[config.mk]
export PLATFORM = asap7
export DESIGN_NAME = instr_sequencer
export DESIGN_NICKNAME = d
export VERILOG_FILES = /design/src/rtl/instr_sequencer.sv
export SDC_FILE = /design/constraint.sdc
export NUM_CORES = 1
export LEC_CHECK = 0
export ABC_AREA = 1
export BUFFER_PORTS_ARGS = -buffer_cell BUFx2_ASAP7_75t_R
export CAP_MARGIN = 40
export CORE_UTILIZATION = 45
export CORNER = BC
export DETAILED_ROUTE_END_ITERATION = 8
export HOLD_SLACK_MARGIN = 3.0
export PLACE_DENSITY = 0.66
export SYNTH_ARGS = -nofsm -noshare
export SYNTH_HDL_FRONTEND = slang
export SYNTH_SLANG_ARGS = --single-unit
[constraint.sdc]
# times in ps, capacitances in fF
create_clock -name clk -period 320 [get_ports clk]
set_input_delay 32 -clock clk [delete_from_list [all_inputs] [get_ports clk]]
set_output_delay 32 -clock clk [all_outputs]
set_load 5 [all_outputs]
[src/rtl/instr_sequencer.sv]
// instr_sequencer: loadable coprocessor instruction player.
// Holds a small program in synchronous memory and issues it slot by slot to
// the coprocessor in step, run or loop mode, waiting for cp_done after every
// accepted instruction. A slot whose opcode equals HALT_OP ends run/loop
// without being issued.
//
// Issue handshake: o_instr_valid rises with o_instr_out already stable, and
// both hold unchanged until the cycle where o_instr_valid && i_instr_ready;
// that cycle is the single acceptance, and o_instr_valid drops on the next
// cycle. i_cp_done is only honoured after acceptance, in WAIT.
module instr_sequencer #(
    parameter int         INSTR_W = 22,
    parameter int         DEPTH   = 32,
    parameter int         ADDR_W  = 5,
    parameter logic [3:0] HALT_OP = 4'b0000
) (
    input  logic               clk,
    input  logic               rst,
    input  logic               i_prog_we,
    input  logic [ADDR_W-1:0]  i_prog_addr,
    input  logic [INSTR_W-1:0] i_prog_data,
    input  logic [ADDR_W:0]    i_prog_len,
    input  logic [1:0]         i_mode,
    input  logic               i_start,
    input  logic               i_step,
    input  logic               i_abort,
    output logic [INSTR_W-1:0] o_instr_out,
    output logic               o_instr_valid,
    input  logic               i_instr_ready,
    input  logic               i_cp_done,
    output logic [ADDR_W-1:0]  o_pc,
    output logic               o_busy,
    output logic               o_halted,
    output logic [15:0]        o_issued_cnt,
    output logic [2:0]         o_state
);

    typedef enum logic [2:0] {
        S_IDLE  = 3'd0,
        S_FETCH = 3'd1,
        S_ISSUE = 3'd2,
        S_WAIT  = 3'd3,
        S_DONE  = 3'd4
    } state_t;

    localparam logic [1:0] MODE_STEP = 2'b00;
    localparam logic [1:0] MODE_RUN  = 2'b01;
    localparam logic [1:0] MODE_LOOP = 2'b10;

    state_t             r_state;
    logic [INSTR_W-1:0] r_mem [DEPTH];
    logic               r_start_q;
    logic               r_step_q;
    logic [1:0]         r_mode;      // mode latched at launch; later mode changes wait for the next start
    logic [ADDR_W:0]    r_len;       // program length latched at launch
    logic [ADDR_W-1:0]  r_pc;
    logic [INSTR_W-1:0] r_instr;
    logic               r_valid;
    logic               r_busy;
    logic               r_halted;
    logic [15:0]        r_cnt;

    logic               w_start_rise;
    logic               w_step_rise;
    logic               w_launch_run;
    logic               w_launch_step;
    logic               w_last;
    logic               w_prog_open;
    logic               w_is_halt;
    logic [INSTR_W-1:0] w_rd_data;
    logic [ADDR_W-1:0]  w_pc_inc;

    assign w_start_rise  = i_start & ~r_start_q;
    assign w_step_rise   = i_step & ~r_step_q;
    // Reserved mode 11 launches like run.
    assign w_launch_run  = w_start_rise && (i_mode != MODE_STEP);
    assign w_launch_step = w_step_rise && (i_mode == MODE_STEP);
    assign w_pc_inc      = r_pc + {{(ADDR_W-1){1'b0}}, 1'b1};
    assign w_last        = ({1'b0, r_pc} + {{ADDR_W{1'b0}}, 1'b1}) == r_len;
    assign w_prog_open   = (r_state == S_IDLE) || (r_state == S_DONE);
    assign w_rd_data     = r_mem[r_pc];
    assign w_is_halt     = (w_rd_data[3:0] == HALT_OP);

    assign o_instr_out   = r_instr;
    assign o_instr_valid = r_valid;
    assign o_pc          = r_pc;
    assign o_busy        = r_busy;
    assign o_halted      = r_halted;
    assign o_issued_cnt  = r_cnt;
    assign o_state       = r_state;

    // Program memory write port; loads are only taken while nothing is in flight.
    always_ff @(posedge clk) begin
        if (i_prog_we && w_prog_open) begin
            r_mem[i_prog_addr] <= i_prog_data;
        end
    end

    // Previous-cycle samples of start/step for rising-edge detection.
    always_ff @(posedge clk) begin
        if (rst) begin
            r_start_q <= 1'b0;
            r_step_q  <= 1'b0;
        end else begin
            r_start_q <= i_start;
            r_step_q  <= i_step;
        end
    end

    // Sequencer FSM with registered outputs; abort outranks everything but reset.
    always_ff @(posedge clk) begin
        if (rst) begin
            r_state  <= S_IDLE;
            r_mode   <= MODE_STEP;
            r_len    <= '0;
            r_pc     <= '0;
            r_instr  <= '0;
            r_valid  <= 1'b0;
            r_busy   <= 1'b0;
            r_halted <= 1'b0;
            r_cnt    <= '0;
        end else if (i_abort) begin
            r_state  <= S_IDLE;
            r_pc     <= '0;
            r_valid  <= 1'b0;
            r_busy   <= 1'b0;
            r_halted <= 1'b0;
        end else begin
            case (r_state)
                S_IDLE, S_DONE: begin
                    if (w_launch_run) begin
                        r_pc   <= '0;
                        r_cnt  <= '0;
                        r_len  <= i_prog_len;
                        r_mode <= (i_mode == MODE_LOOP) ? MODE_LOOP : MODE_RUN;
                        if (i_prog_len == '0) begin
                            r_state  <= S_DONE;
                            r_busy   <= 1'b0;
                            r_halted <= 1'b1;
                        end else begin
                            r_state  <= S_FETCH;
                            r_busy   <= 1'b1;
                            r_halted <= 1'b0;
                        end
                    end else if ((r_state == S_IDLE) && w_launch_step && (i_prog_len != '0)) begin
                        // Step issues the slot at the current pc; an empty program has nothing to step.
                        r_len   <= i_prog_len;
                        r_mode  <= MODE_STEP;
                        r_state <= S_FETCH;
                        r_busy  <= 1'b1;
                    end
                end
                S_FETCH: begin
                    r_instr <= w_rd_data;
                    if (w_is_halt) begin
                        r_state  <= S_DONE;
                        r_busy   <= 1'b0;
                        r_halted <= 1'b1;
                    end else begin
                        r_state <= S_ISSUE;
                        r_valid <= 1'b1;
                    end
                end
                S_ISSUE: begin
                    if (i_instr_ready) begin
                        r_valid <= 1'b0;
                        r_state <= S_WAIT;
                        if (r_cnt != 16'hFFFF) begin
                            r_cnt <= r_cnt + 16'd1;
                        end
                    end
                end
                S_WAIT: begin
                    if (i_cp_done) begin
                        if ((r_mode == MODE_RUN) && w_last) begin
                            // Run ends with pc parked on the last issued slot.
                            r_state  <= S_DONE;
                            r_busy   <= 1'b0;
                            r_halted <= 1'b1;
                        end else begin
                            r_pc <= w_last ? '0 : w_pc_inc;
                            if (r_mode == MODE_STEP) begin
                                r_state <= S_IDLE;
                                r_busy  <= 1'b0;
                            end else begin
                                r_state <= S_FETCH;
                            end
                        end
                    end
                end
                default: begin
                    r_state  <= S_IDLE;
                    r_valid  <= 1'b0;
                    r_busy   <= 1'b0;
                    r_halted <= 1'b0;
                end
            endcase
        end
    end

endmodule

==> flow_summary.json, run 1 <==
{
  "criticalPathCategory": "flop to flop",
  "synth-seq-area-share": 0.394,
  "floorplan_die_width_um": 37.5,
  "grt_pass1_vias": 34000,
  "worst_vdd_rail_ir_drop_v": 0.00747,
  "tightest_slew_ps": 188,
  "synth_cell_type_count": 34,
  "min-delay-path-class": "input port to flop",
  "synthesis.nets": 4934,
  "grt.overflow.total": 0,
  "timing.critical_path.to_type": "flop",
  "htree_levels": 2,
  "vias": 39900,
  "finalCritPeriodShare": 1.04,
  "detail_route.iter0.violations": 772,
  "post_cts_resized": 0,
  "synth_xor_area_frac": 0.00339,
  "min_period_ps": 331,
  "die_h_um": 37.5,
  "layout-drive-gt1-share": 0.231,
  "final.setup.worst_slack_ps": -11.2,
  "rr_endpoint": "o_instr_out[9]",
  "setup_repair_after_global_routing_missed_its_margin": "false",
  "synth-main-ff-cell": "DFFHQNx1",
  "fmax_mhz": 3020,
  "die_area_mm2": 0.00141,
  "setup_viol": 4,
  "filler_cell_count": 6589,
  "power.switching_fraction": 0.280,
  "post_drt_via_cell_ratio": 7.55,
  "synth.ff_latch_count": 768,
  "multi_input_area_um2": 283,
  "timing.slew.headroom": 0.414,
  "synthTopCellsByArea": "DFFHQNx1 (39%), AO21x1 (13%), NOR2x1 (13%), OA21x2 (11%), INVx1 (5.7%)",
  "track_usage": 0.113,
  "gr-usage-m3": 0.230,
  "clk_pin_slew_ps": 17,
  "critical_path_required_ps": 381,
  "postSynthCellCount": 4891,
  "ioPinCount": 92,
  "synth_commonest_cells": "AO21x1 (857), NOR2x1 (823), DFFHQNx1 (768)",
  "pwr-share-clk": 0.255,
  "clk_root_buffer_cell": "BUFx8",
  "max_transition_viols_final": 0,
  "post_drt_wl_per_cell_um": 2.54,
  "power_frac_seq": 0.473,
  "synth_area_per_cell_um2": 0.116,
  "p_leak_nw": 375,
  "gp_congestion": 0.575,
  "clock_sinks": 768,
  "drt_pass1_iterations": 4,
  "ys.warnings.count": 1,
  "ff2ff_path_depth": 11,
  "synth-compound-area-share": 0.307,
  "antenna_violating_nets_post_route": 0,
  "synthArstFlopShare": 0,
  "drcViolationCount": 0,
  "worst_ep_arrival_time_ps": 392,
  "area.sequential_um2": 224,
  "yosys.area_share.simple": 0.188,
  "power.net_switching_mw": 3.03,
  "dominant_combinational_cell_family_by_area_after_synthesis": "compound AO/OA/AOI/OAI gates",
  "post-synth-top-area-cell": "DFFHQNx1",
  "fin_cells": 5285,
  "whs_endpoint": "r_mem[19][5]",
  "internal-power_mw": 7.80,
  "fin_skew_ps": 8.24,
  "finalHoldViolations": 0,
  "cts_max_path_buffers": 3,
  "worstSkewPairLatency_ps": 78,
  "timing.setup.tns_ps": -25.4,
  "start_util": 0.453,
  "finalNetCount": 4968,
  "portBuffers": 91,
  "worst_hold_path.num_cells": 4,
  "area_of_the_placeable_core_mm2": 0.00125,
  "violations": "negative setup slack",
  "hpwlAfterDp_um": 8210,
  "crit_path_start_kind": "flop",
  "std_cell_rows": 131,
  "global_route_wire_length_before_repair_um": 19800,
  "grt-busiest-layer": "M2",
  "power.combinational.fraction": 0.271,
  "n_antenna_cell": 0,
  "adder_cell_area_share_of_the_yosys_netlist": 0,
  "cap_violations": 0,
  "cts_inserted_buffers": 42,
  "fin_total_pwr_mw": 10.8,
  "grt_use_m2": 0.285,
  "layout-area-overhead-vs-synth_pct": 5.46,
  "power-per-cell-area_mw_per_mm2": 18100,
  "dp_cells": 5081,
  "cts_tree": "built",
  "grtUsagem4": 0.0195,
  "totalWireLength_um": 13400,
  "holdCritStartpoint": "i_prog_data[5]",
  "path_max_fanout": 65,
  "synth_top_area_frac": 0.394,
  "pin_count_of_the_biggest_net_entering_global_routing": 93,
  "outcome": "finished with violations",
  "syn-cell-area_um2": 568,
  "timing.reg2reg.setup_slack_ps": -11,
  "post-synth-top-count-cell": "AO21x1"
}
[layout make-up]
class / instances / share of cell area
Clock inverter: 11 / 0.00165
Sequential cell: 768 / 0.374
Multi-Input combinational cell: 2998 / 0.473
Timing Repair Buffer: 366 / 0.0536
Clock buffer: 65 / 0.0272
Tap cell: 328 / 0.0160
Inverter: 749 / 0.0551
[layout by cell type, fill, tap and decap left out, drive strengths merged]
cell,n
OA21,632
INV,760
AO21,857
XOR2,11
NAND2,300
AND4,3
AO32,1
NOR2,830
AND2,25
BUF,431
XNOR2,1
AND3,35
NAND3,5
OA211,3
OR2,1
AOI211,1
AOI21,153
OR4,1
DFFHQN,768
AO221,6
AOI22,3
OAI21,130
[worst max path at each step]
stage / cells past startpoint / start / endpoint
2_1_floorplan: 12 / o_issued_cnt[0] / o_issued_cnt[1]
3_3_place_gp: 13 / flop / o_state[1]
3_5_place_dp: 13 / flop / o_state[1]
4_1_cts: 14 / flop / o_state[1]
5_1_grt: 14 / flop / o_state[1]
6_report: 11 / flop / o_instr_out[9]
[critical path, cell delays in order, from the launching register on]
cell	delay [ps]
DFFHQNx3	64
BUFx3	24
BUFx3	21
BUFx6f	23
NOR2x1	20
AO21x1	16
AO21x1	14
OA21x2	16
OA21x2	16
OA21x2	18
NOR2x1	10
AOI21x1	9
[cells by family after synthesis]
logic type	Yosys count
AO/OA/AOI/OAI	1786
AND/OR/NAND/NOR	1200
buffers and inverters	1125
flip-flops	768
XOR/XNOR	12
[registers in the layout, indices dropped and copies added, names as in the netlist, named ones only]
name and flops:
r_len 6, r_mode 2, o_busy 1, o_issued_cnt 16, o_pc 5, o_state 3
o_halted 1, o_instr_out 22, o_instr_valid 1, r_step_q 1, r_mem 704, r_start_q 1
[per-stage QoR]
step	utilization	setup slack (ps)	hold WS [ps]	cell area, um^2
after global routing	0.477	2.06	4.27	599
after floorplan	-	71.4	34.2	568
after CTS	0.477	21.3	3.14	599
after detailed placement	0.456	28.6	36.2	573
final	0.477	-11.2	9.54	599
after global placement	0.456	30.4	35.8	573
[power by group through the flow]
stage	logic, mW	clock network [mW]	registers, mW
after detailed placement	2.86	0	5.25
final	2.94	2.77	5.12
after floorplan	2.63	0	5.21
after CTS	2.93	2.78	5.13
after global placement	2.85	0	5.24
after global routing	3.08	2.88	5.15
[per-layer routing]
| metal | routed length, um | share of wire |
|---|---|---|
| M2 | 5400 | 0.40 |
| M3 | 6430 | 0.48 |
| M4 | 1420 | 0.11 |
| M5 | 195 | 0.015 |
| M6 | 0 | 0 |
| M7 | 0 | 0 |
[repair_timing]
action,in CTS,in global routing
setup buffers,0,3
endpoints found under the setup margin,0,1
endpoints found under the hold margin,180,0
hold buffers,125,0
No activity file was read; power rests on OpenSTA's default activity.
==> inputs of run 2 (changes only) <==
--- a/config.mk
+++ b/config.mk
@@ -12,7 +12,7 @@
 export CORNER = BC
 export DETAILED_ROUTE_END_ITERATION = 8
 export HOLD_SLACK_MARGIN = 3.0
-export PLACE_DENSITY = 0.66
+export PLACE_DENSITY = 0.68
 export SYNTH_ARGS = -nofsm -noshare
 export SYNTH_HDL_FRONTEND = slang
 export SYNTH_SLANG_ARGS = --single-unit
==> constraint.sdc (replaced) <==
# times in ps, capacitances in fF
create_clock -name clk -period 300 [get_ports clk]
set_input_delay 30 -clock clk [delete_from_list [all_inputs] [get_ports clk]]
set_output_delay 30 -clock clk [all_outputs]
set_load 5 [all_outputs]
==> run 2 against run 1 <==
The run now ends clean. Sequential power is 6.8% higher. Wire length is 0.27% higher. Core utilization is 0.20 points higher. Critical path depth stayed put. Setup slack better by 19 ps. First-iteration DRC count is 12% higher. Final area is 0.42% higher.
==> flow_summary.json, run 2 (same netlist as run 1, synthesis figures left out) <==
{
  "outcome": "completed",
  "clk_pin_slew_ps": 17,
  "clock_sinks": 768,
  "critical_path.cell_chain": "BUFx6f > BUFx6f > BUFx6f > NOR2x1 > AO21x1 > AO21x1 > OA21x2 > OA21x2 > OA21x2 > NOR2x1 > AOI21x1",
  "critical_path.endpoint": "o_instr_out[17]",
  "htree_levels": 2,
  "vias": 39900,
  "fin_skew_ps": 9.00,
  "cts_max_path_buffers": 3,
  "cap_violations": 0,
  "antenna_violating_nets_post_route": 0,
  "most-common-layout-cells": "AO21x1 (857), NOR2x1 (823), DFFHQNx1 (764)",
  "ff2ff_path_depth": 11,
  "cts_tree": "built",
  "area_of_the_placeable_core_mm2": 0.00125,
  "p_leak_nw": 377,
  "grt.overflow.total": 0,
  "filler_cell_count": 6457,
  "gate_family_responsible_for_the_most_delay_along_the_worst_path": "compound AO/OA/AOI/OAI gates",
  "area.sequential_um2": 224,
  "criticalPathCategory": "flop to flop",
  "grt_pass1_vias": 34300,
  "setup_viol": 0,
  "min-delay-path-class": "input port to flop",
  "final.setup.worst_slack_ps": 7.68,
  "clk_root_buffer_cell": "BUFx8",
  "worst_ep_arrival_time_ps": 353,
  "post_drt_via_cell_ratio": 7.51,
  "finalCritPeriodShare": 0.974,
  "min_period_ps": 292,
  "layout-drive-gt1-share": 0.234,
  "worstSkewPairLatency_ps": 78,
  "floorplan_die_width_um": 37.5,
  "start_util": 0.453,
  "final_core_util": 0.479,
  "critical_path_required_ps": 361,
  "worst_path_largest_cell_delay_ps": 67,
  "path_max_fanout": 34,
  "gp_congestion": 0.567,
  "timing.reg2reg.setup_slack_ps": 8,
  "timing.slew.headroom": 0.446,
  "fin_cells": 5308,
  "timing.critical_path.slowest_stage_cell": "DFFHQNx3",
  "setup_repair_after_global_routing_missed_its_margin": "false",
  "max_reg_flops": 704,
  "timing.critical_path.to_type": "flop",
  "std_cell_rows": 131,
  "multi_input_area_um2": 283,
  "hpwlAfterDp_um": 8360,
  "drt_pass1_iterations": 4,
  "detailedPlace.worstSlack_ps": 24.2,
  "crit_cells": 11,
  "finalHoldViolations": 0,
  "post_drt_wl_per_cell_um": 2.54,
  "top_register": "r_mem",
  "die_h_um": 37.5,
  "power-per-cell-area_mw_per_mm2": 19300,
  "detail_route.iter0.violations": 868,
  "timing.setup.tns_ps": 0,
  "critical_path.n_buffers_inverters": 3,
  "ioPinCount": 92,
  "crit_path_start_kind": "flop",
  "die_area_mm2": 0.00141,
  "global_route_wire_length_before_repair_um": 20000,
  "dp_cells": 5104,
  "fmax_mhz": 3420,
  "rr_endpoint": "o_instr_out[17]",
  "portBuffers": 91,
  "n_antenna_cell": 0,
  "tightest_slew_ps": 177,
  "max_transition_viols_final": 0,
  "finalNetCount": 4992,
  "drcViolationCount": 0,
  "cts_inserted_buffers": 41,
  "layout-area-overhead-vs-synth_pct": 5.90,
  "worst_vdd_rail_ir_drop_v": 0.00689,
  "pin_count_of_the_biggest_net_entering_global_routing": 69,
  "final_common_cell": "AO21x1",
  "track_usage": 0.114,
  "totalWireLength_um": 13500,
  "fin_total_pwr_mw": 11.6
}
run 2: cell types whose count changed in the layout (fill, tap and decap cells not counted), sizes merged:
cell	previous run	this run
BUF	431	458
CKINVDC	0	1
INV	760	755
run 2: worst reg2reg max path: cells and delay by family (launching register included):
kind / cells / stage delay, ps
buf+inv: 3 / 86
compound gates: 6 / 84
flops: 1 / 67
simple gates: 2 / 39
run 2: where the power goes:
| group | internal [mW] | switching, mW | total [mW] |
|---|---|---|---|
| Sequential | 5.12 | 0.347 | 5.47 |
| Combinational | 1.67 | 1.47 | 3.14 |
| Clock | 1.59 | 1.41 | 3.01 |
run 2: how the worst min path moves through the flow:
stage,endpoint,startpoint,depth (start not counted),slack [ps]
4_1_cts,r_start_q,i_start,6,3
2_1_floorplan,r_start_q,i_start,1,32
3_3_place_gp,o_issued_cnt[15],o_issued_cnt[15],1,36
6_report,r_mem[23][19],i_prog_data[19],4,8
5_1_grt,r_mem[23][19],i_prog_data[19],4,5
3_5_place_dp,o_issued_cnt[15],o_issued_cnt[15],1,37
run 2: area by class of cell:
class,count,share of cell area
timing repair buffer,391,0.0567
tap,328,0.0159
clock buffer,67,0.0284
sequential,768,0.372
inverter,749,0.0549
clock inverter,7,0.00138
multi-input combinational,2998,0.470
run 2: routing by layer:
metal  vias to the layer above  routed length, um  global-route usage
M7                           -                  0                   0
M6                           0                  0                   0
M5                           0                173              0.0128
M4                         122               1500              0.0215
M3                        2106               6430               0.233
M2                       22100               5380               0.285
M1                       15500                  -                   -
run 2: through the flow:
stage / hold WS (ps) / instance area [um^2]
detailed placement: 36.7 / 574
floorplan: 32.2 / 568
global route: 4.89 / 602
finish: 7.58 / 602
global placement: 36.0 / 574
CTS: 3.22 / 601
run 2: repair_timing:
action                                  4_1_cts  5_1_grt
setup buffers                                 0        0
endpoints found under the setup margin        0        1
gates resized for setup                       0        3
hold buffers                                129        1
endpoints found under the hold margin       180        1
==> inputs of run 3 (changes only) <==
--- a/config.mk
+++ b/config.mk
@@ -5,7 +5,6 @@
 export SDC_FILE = /design/constraint.sdc
 export NUM_CORES = 1
 export LEC_CHECK = 0
-export ABC_AREA = 1
 export BUFFER_PORTS_ARGS = -buffer_cell BUFx2_ASAP7_75t_R
 export CAP_MARGIN = 40
 export CORE_UTILIZATION = 45
==> constraint.sdc (replaced) <==
# times in ps, capacitances in fF
create_clock -name clk -period 300 [get_ports clk]
set_input_delay 0 -clock clk [delete_from_list [all_inputs] [get_ports clk]]
set_output_delay 0 -clock clk [all_outputs]
set_load 5 [all_outputs]
==> run 3 against run 2 <==
The run now ends with negative setup slack unresolved. Largest power group unchanged. Largest cell class unchanged. First-iteration DRC count grew 12%. Power grew 4.4%. Sequential power up 12%.
==> flow_summary.json, run 3 <==
{
  "cap_violations": 0,
  "critical_path_required_ps": 359,
  "ys.warnings.count": 1,
  "grt_pass1_vias": 31500,
  "synthesis.nets": 4151,
  "synth.ff_latch_count": 768,
  "clk_pin_slew_ps": 19,
  "post-synth-top-area-cell": "DFFHQNx1",
  "worstSkewPairLatency_ps": 79,
  "finalHoldViolations": 0,
  "setup_viol": 1,
  "synthTopCellsByArea": "DFFHQNx1 (44%), AO21x1 (18%), NOR2x1 (12%), OA211x2 (6.0%), BUFx2 (5.1%)",
  "power_frac_seq": 0.507,
  "timing.critical_path.to_type": "flop",
  "drt_pass1_iterations": 5,
  "track_usage": 0.109,
  "whs_endpoint": "r_mem[16][11]",
  "cts_inserted_buffers": 41,
  "outcome": "finished with violations",
  "wire_length_the_detailed_router_placed_on_m2_um": 4680,
  "internal-power_mw": 9.00,
  "clock_sinks": 768,
  "hpwlAfterDp_um": 7380,
  "final_common_cell": "AO21x1",
  "post-synth-top-count-cell": "AO21x1",
  "layout-area-overhead-vs-synth_pct": 8.23,
  "top_register": "r_mem",
  "p_leak_nw": 359,
  "timing.slew.headroom": 0.547,
  "most-common-layout-cells": "AO21x1 (1,069), DFFHQNx1 (765), NOR2x1 (724)",
  "synthArstFlopShare": 0,
  "antenna_violating_nets_post_route": 0,
  "cpMostUsedCell": "AO21x1",
  "criticalPathCategory": "flop to flop",
  "dr_wl_m4_um": 1060,
  "post_drt_wl_per_cell_um": 2.57,
  "finalNetCount": 4301,
  "area_of_the_placeable_core_mm2": 0.00113,
  "fin_cells": 4601,
  "layout-drive-gt1-share": 0.265,
  "timing.critical_path.slowest_stage_cell": "DFFHQNx3",
  "n_antenna_cell": 0,
  "rr_endpoint": "o_instr_out[16]",
  "totalWireLength_um": 11800,
  "synth_top_area_frac": 0.435,
  "floorplan_die_width_um": 35.8,
  "hold_slack_ps": 5.99,
  "synth_cell_type_count": 33,
  "grt.overflow.total": 0,
  "max_reg_flops": 704,
  "dr_wl_m3_um": 5880,
  "power.net_switching_mw": 3.13,
  "fin_total_pwr_mw": 12.1,
  "synth_area_per_cell_um2": 0.125,
  "dpl-instance-area_um2": 521,
  "start_util": 0.455,
  "tightest_slew_ps": 145,
  "violations": "negative setup slack",
  "synth-main-ff-cell": "DFFHQNx1",
  "postLayoutCellArea_um2": 557,
  "fmax_mhz": 3290,
  "cts_tree": "built",
  "postSynthCellCount": 4108,
  "path_max_fanout": 31,
  "ioPinCount": 92,
  "area.sequential_um2": 224,
  "syn-cell-area_um2": 514,
  "synth_commonest_cells": "AO21x1 (1,069), DFFHQNx1 (768), NOR2x1 (724)",
  "die_h_um": 35.8,
  "final.setup.worst_slack_ps": -3.99,
  "clk_root_buffer_cell": "BUFx8",
  "worst_path_largest_cell_delay_ps": 58,
  "synth-seq-area-share": 0.435,
  "finalCritPeriodShare": 1.01,
  "dp_cells": 4303,
  "crit_path_start_kind": "flop",
  "fin_skew_ps": 9.81,
  "die_area_mm2": 0.00128,
  "power.switching_fraction": 0.258,
  "timing.setup.tns_ps": -3.99,
  "post_drt_via_cell_ratio": 7.71,
  "power.combinational.fraction": 0.242,
  "min_period_ps": 304,
  "setup_repair_after_global_routing_missed_its_margin": "true",
  "min-delay-path-class": "input port to flop",
  "pwr-share-clk": 0.251,
  "filler_cell_count": 5630,
  "critical_path.cell_chain": "BUFx6f > BUFx12f > AND2x2 > AO21x1 > AO21x1 > AO21x1 > OA211x2 > OR3x1 > OA211x2 > AOI211x1",
  "holdCritStartpoint": "i_prog_data[11]",
  "critical_path.n_buffers_inverters": 2,
  "drcViolationCount": 0,
  "cts_max_path_buffers": 3,
  "vias": 35500,
  "gp_congestion": 0.568,
  "ff2ff_path_depth": 10,
  "portBuffers": 91,
  "worst_ep_arrival_time_ps": 363,
  "pin_count_of_the_biggest_net_entering_global_routing": 60,
  "worst_hold_path.num_cells": 5,
  "max_transition_viols_final": 0,
  "worst_vdd_rail_ir_drop_v": 0.00728,
  "detail_route.iter0.violations": 971,
  "timing.reg2reg.setup_slack_ps": -4,
  "std_cell_rows": 124,
  "global_route_wire_length_before_repair_um": 17800,
  "multi_input_area_um2": 254,
  "power-per-cell-area_mw_per_mm2": 21800,
  "htree_levels": 2,
  "gate_family_responsible_for_the_most_delay_along_the_worst_path": "compound AO/OA/AOI/OAI gates"
}
[run 3: timing repair]
action                                  in CTS  in global routing
hold buffers                               216                  0
endpoints found under the setup margin       0                 17
gates resized for setup                      0                 16
endpoints found under the hold margin      762                  0
setup buffers                                0                  6
[run 3: routing by layer]
layer / vias to the layer above / GRT usage / share of wire
M1: 14000 / - / -
M5: 3 / 0.0145 / 0.016
M6: 0 / 0 / 0.000085
M7: - / 0 / 0
M4: 137 / 0.0163 / 0.089
M3: 1763 / 0.232 / 0.50
M2: 19600 / 0.263 / 0.40
[run 3: worst max-delay path by stage]
stage | start | end | slack [ps] | depth (start not counted)
2_1_floorplan | o_issued_cnt[0] | o_issued_cnt[9] | 28 | 8
3_3_place_gp | flop | o_instr_out[11] | 4 | 6
3_5_place_dp | flop | o_instr_valid | 4 | 9
4_1_cts | flop | o_instr_out[9] | 2 | 8
5_1_grt | flop | o_instr_out[16] | -6 | 10
6_report | flop | o_instr_out[16] | -4 | 10
[run 3: metrics by stage]
step | util | setup slack, ps
floorplan | - | 28.2
global placement | 0.461 | 4.46
detailed placement | 0.461 | 3.95
CTS | 0.491 | 2.45
global route | 0.493 | -5.56
finish | 0.493 | -3.99
[run 3: worst register-to-register path, delay by kind of cell, from the launching register on]
family / cells / stage delay [ps]
AOI/OAI and AO/OA: 6 / 108
buffers and inverters: 2 / 79
DFF: 1 / 58
and+or+nand+nor: 2 / 41
[run 3: power groups by stage]
stage          clock (mW)  combinational, mW  sequential, mW
2_1_floorplan           0               2.66            6.21
3_3_place_gp            0               2.80            6.27
3_5_place_dp            0               2.82            6.27
4_1_cts              3.06               2.92            6.16
5_1_grt              3.17               3.07            6.20
6_report             3.05               2.93            6.15
[run 3: cells by family (layout without fill, tap and decap cells)]
kind of cell           after synthesis  count (layout)  share of synthesized area
AO/OA/AOI/OAI                     1419            1419                      0.264
XOR/XNOR                             5               5                    0.00156
buffers and inverters              582             764                     0.0709
flip-flops                         768             768                      0.435
AND/OR/NAND/NOR                   1334            1334                      0.228
[run 3: area by class of cell]
type / count / share of cell area
clock inverters: 4 / 0.000655
well taps: 311 / 0.0163
repair buffers: 474 / 0.0752
clock buffers: 71 / 0.0321
flip-flops and latches: 768 / 0.402
multi-input cells: 2758 / 0.456
inverters: 215 / 0.0171
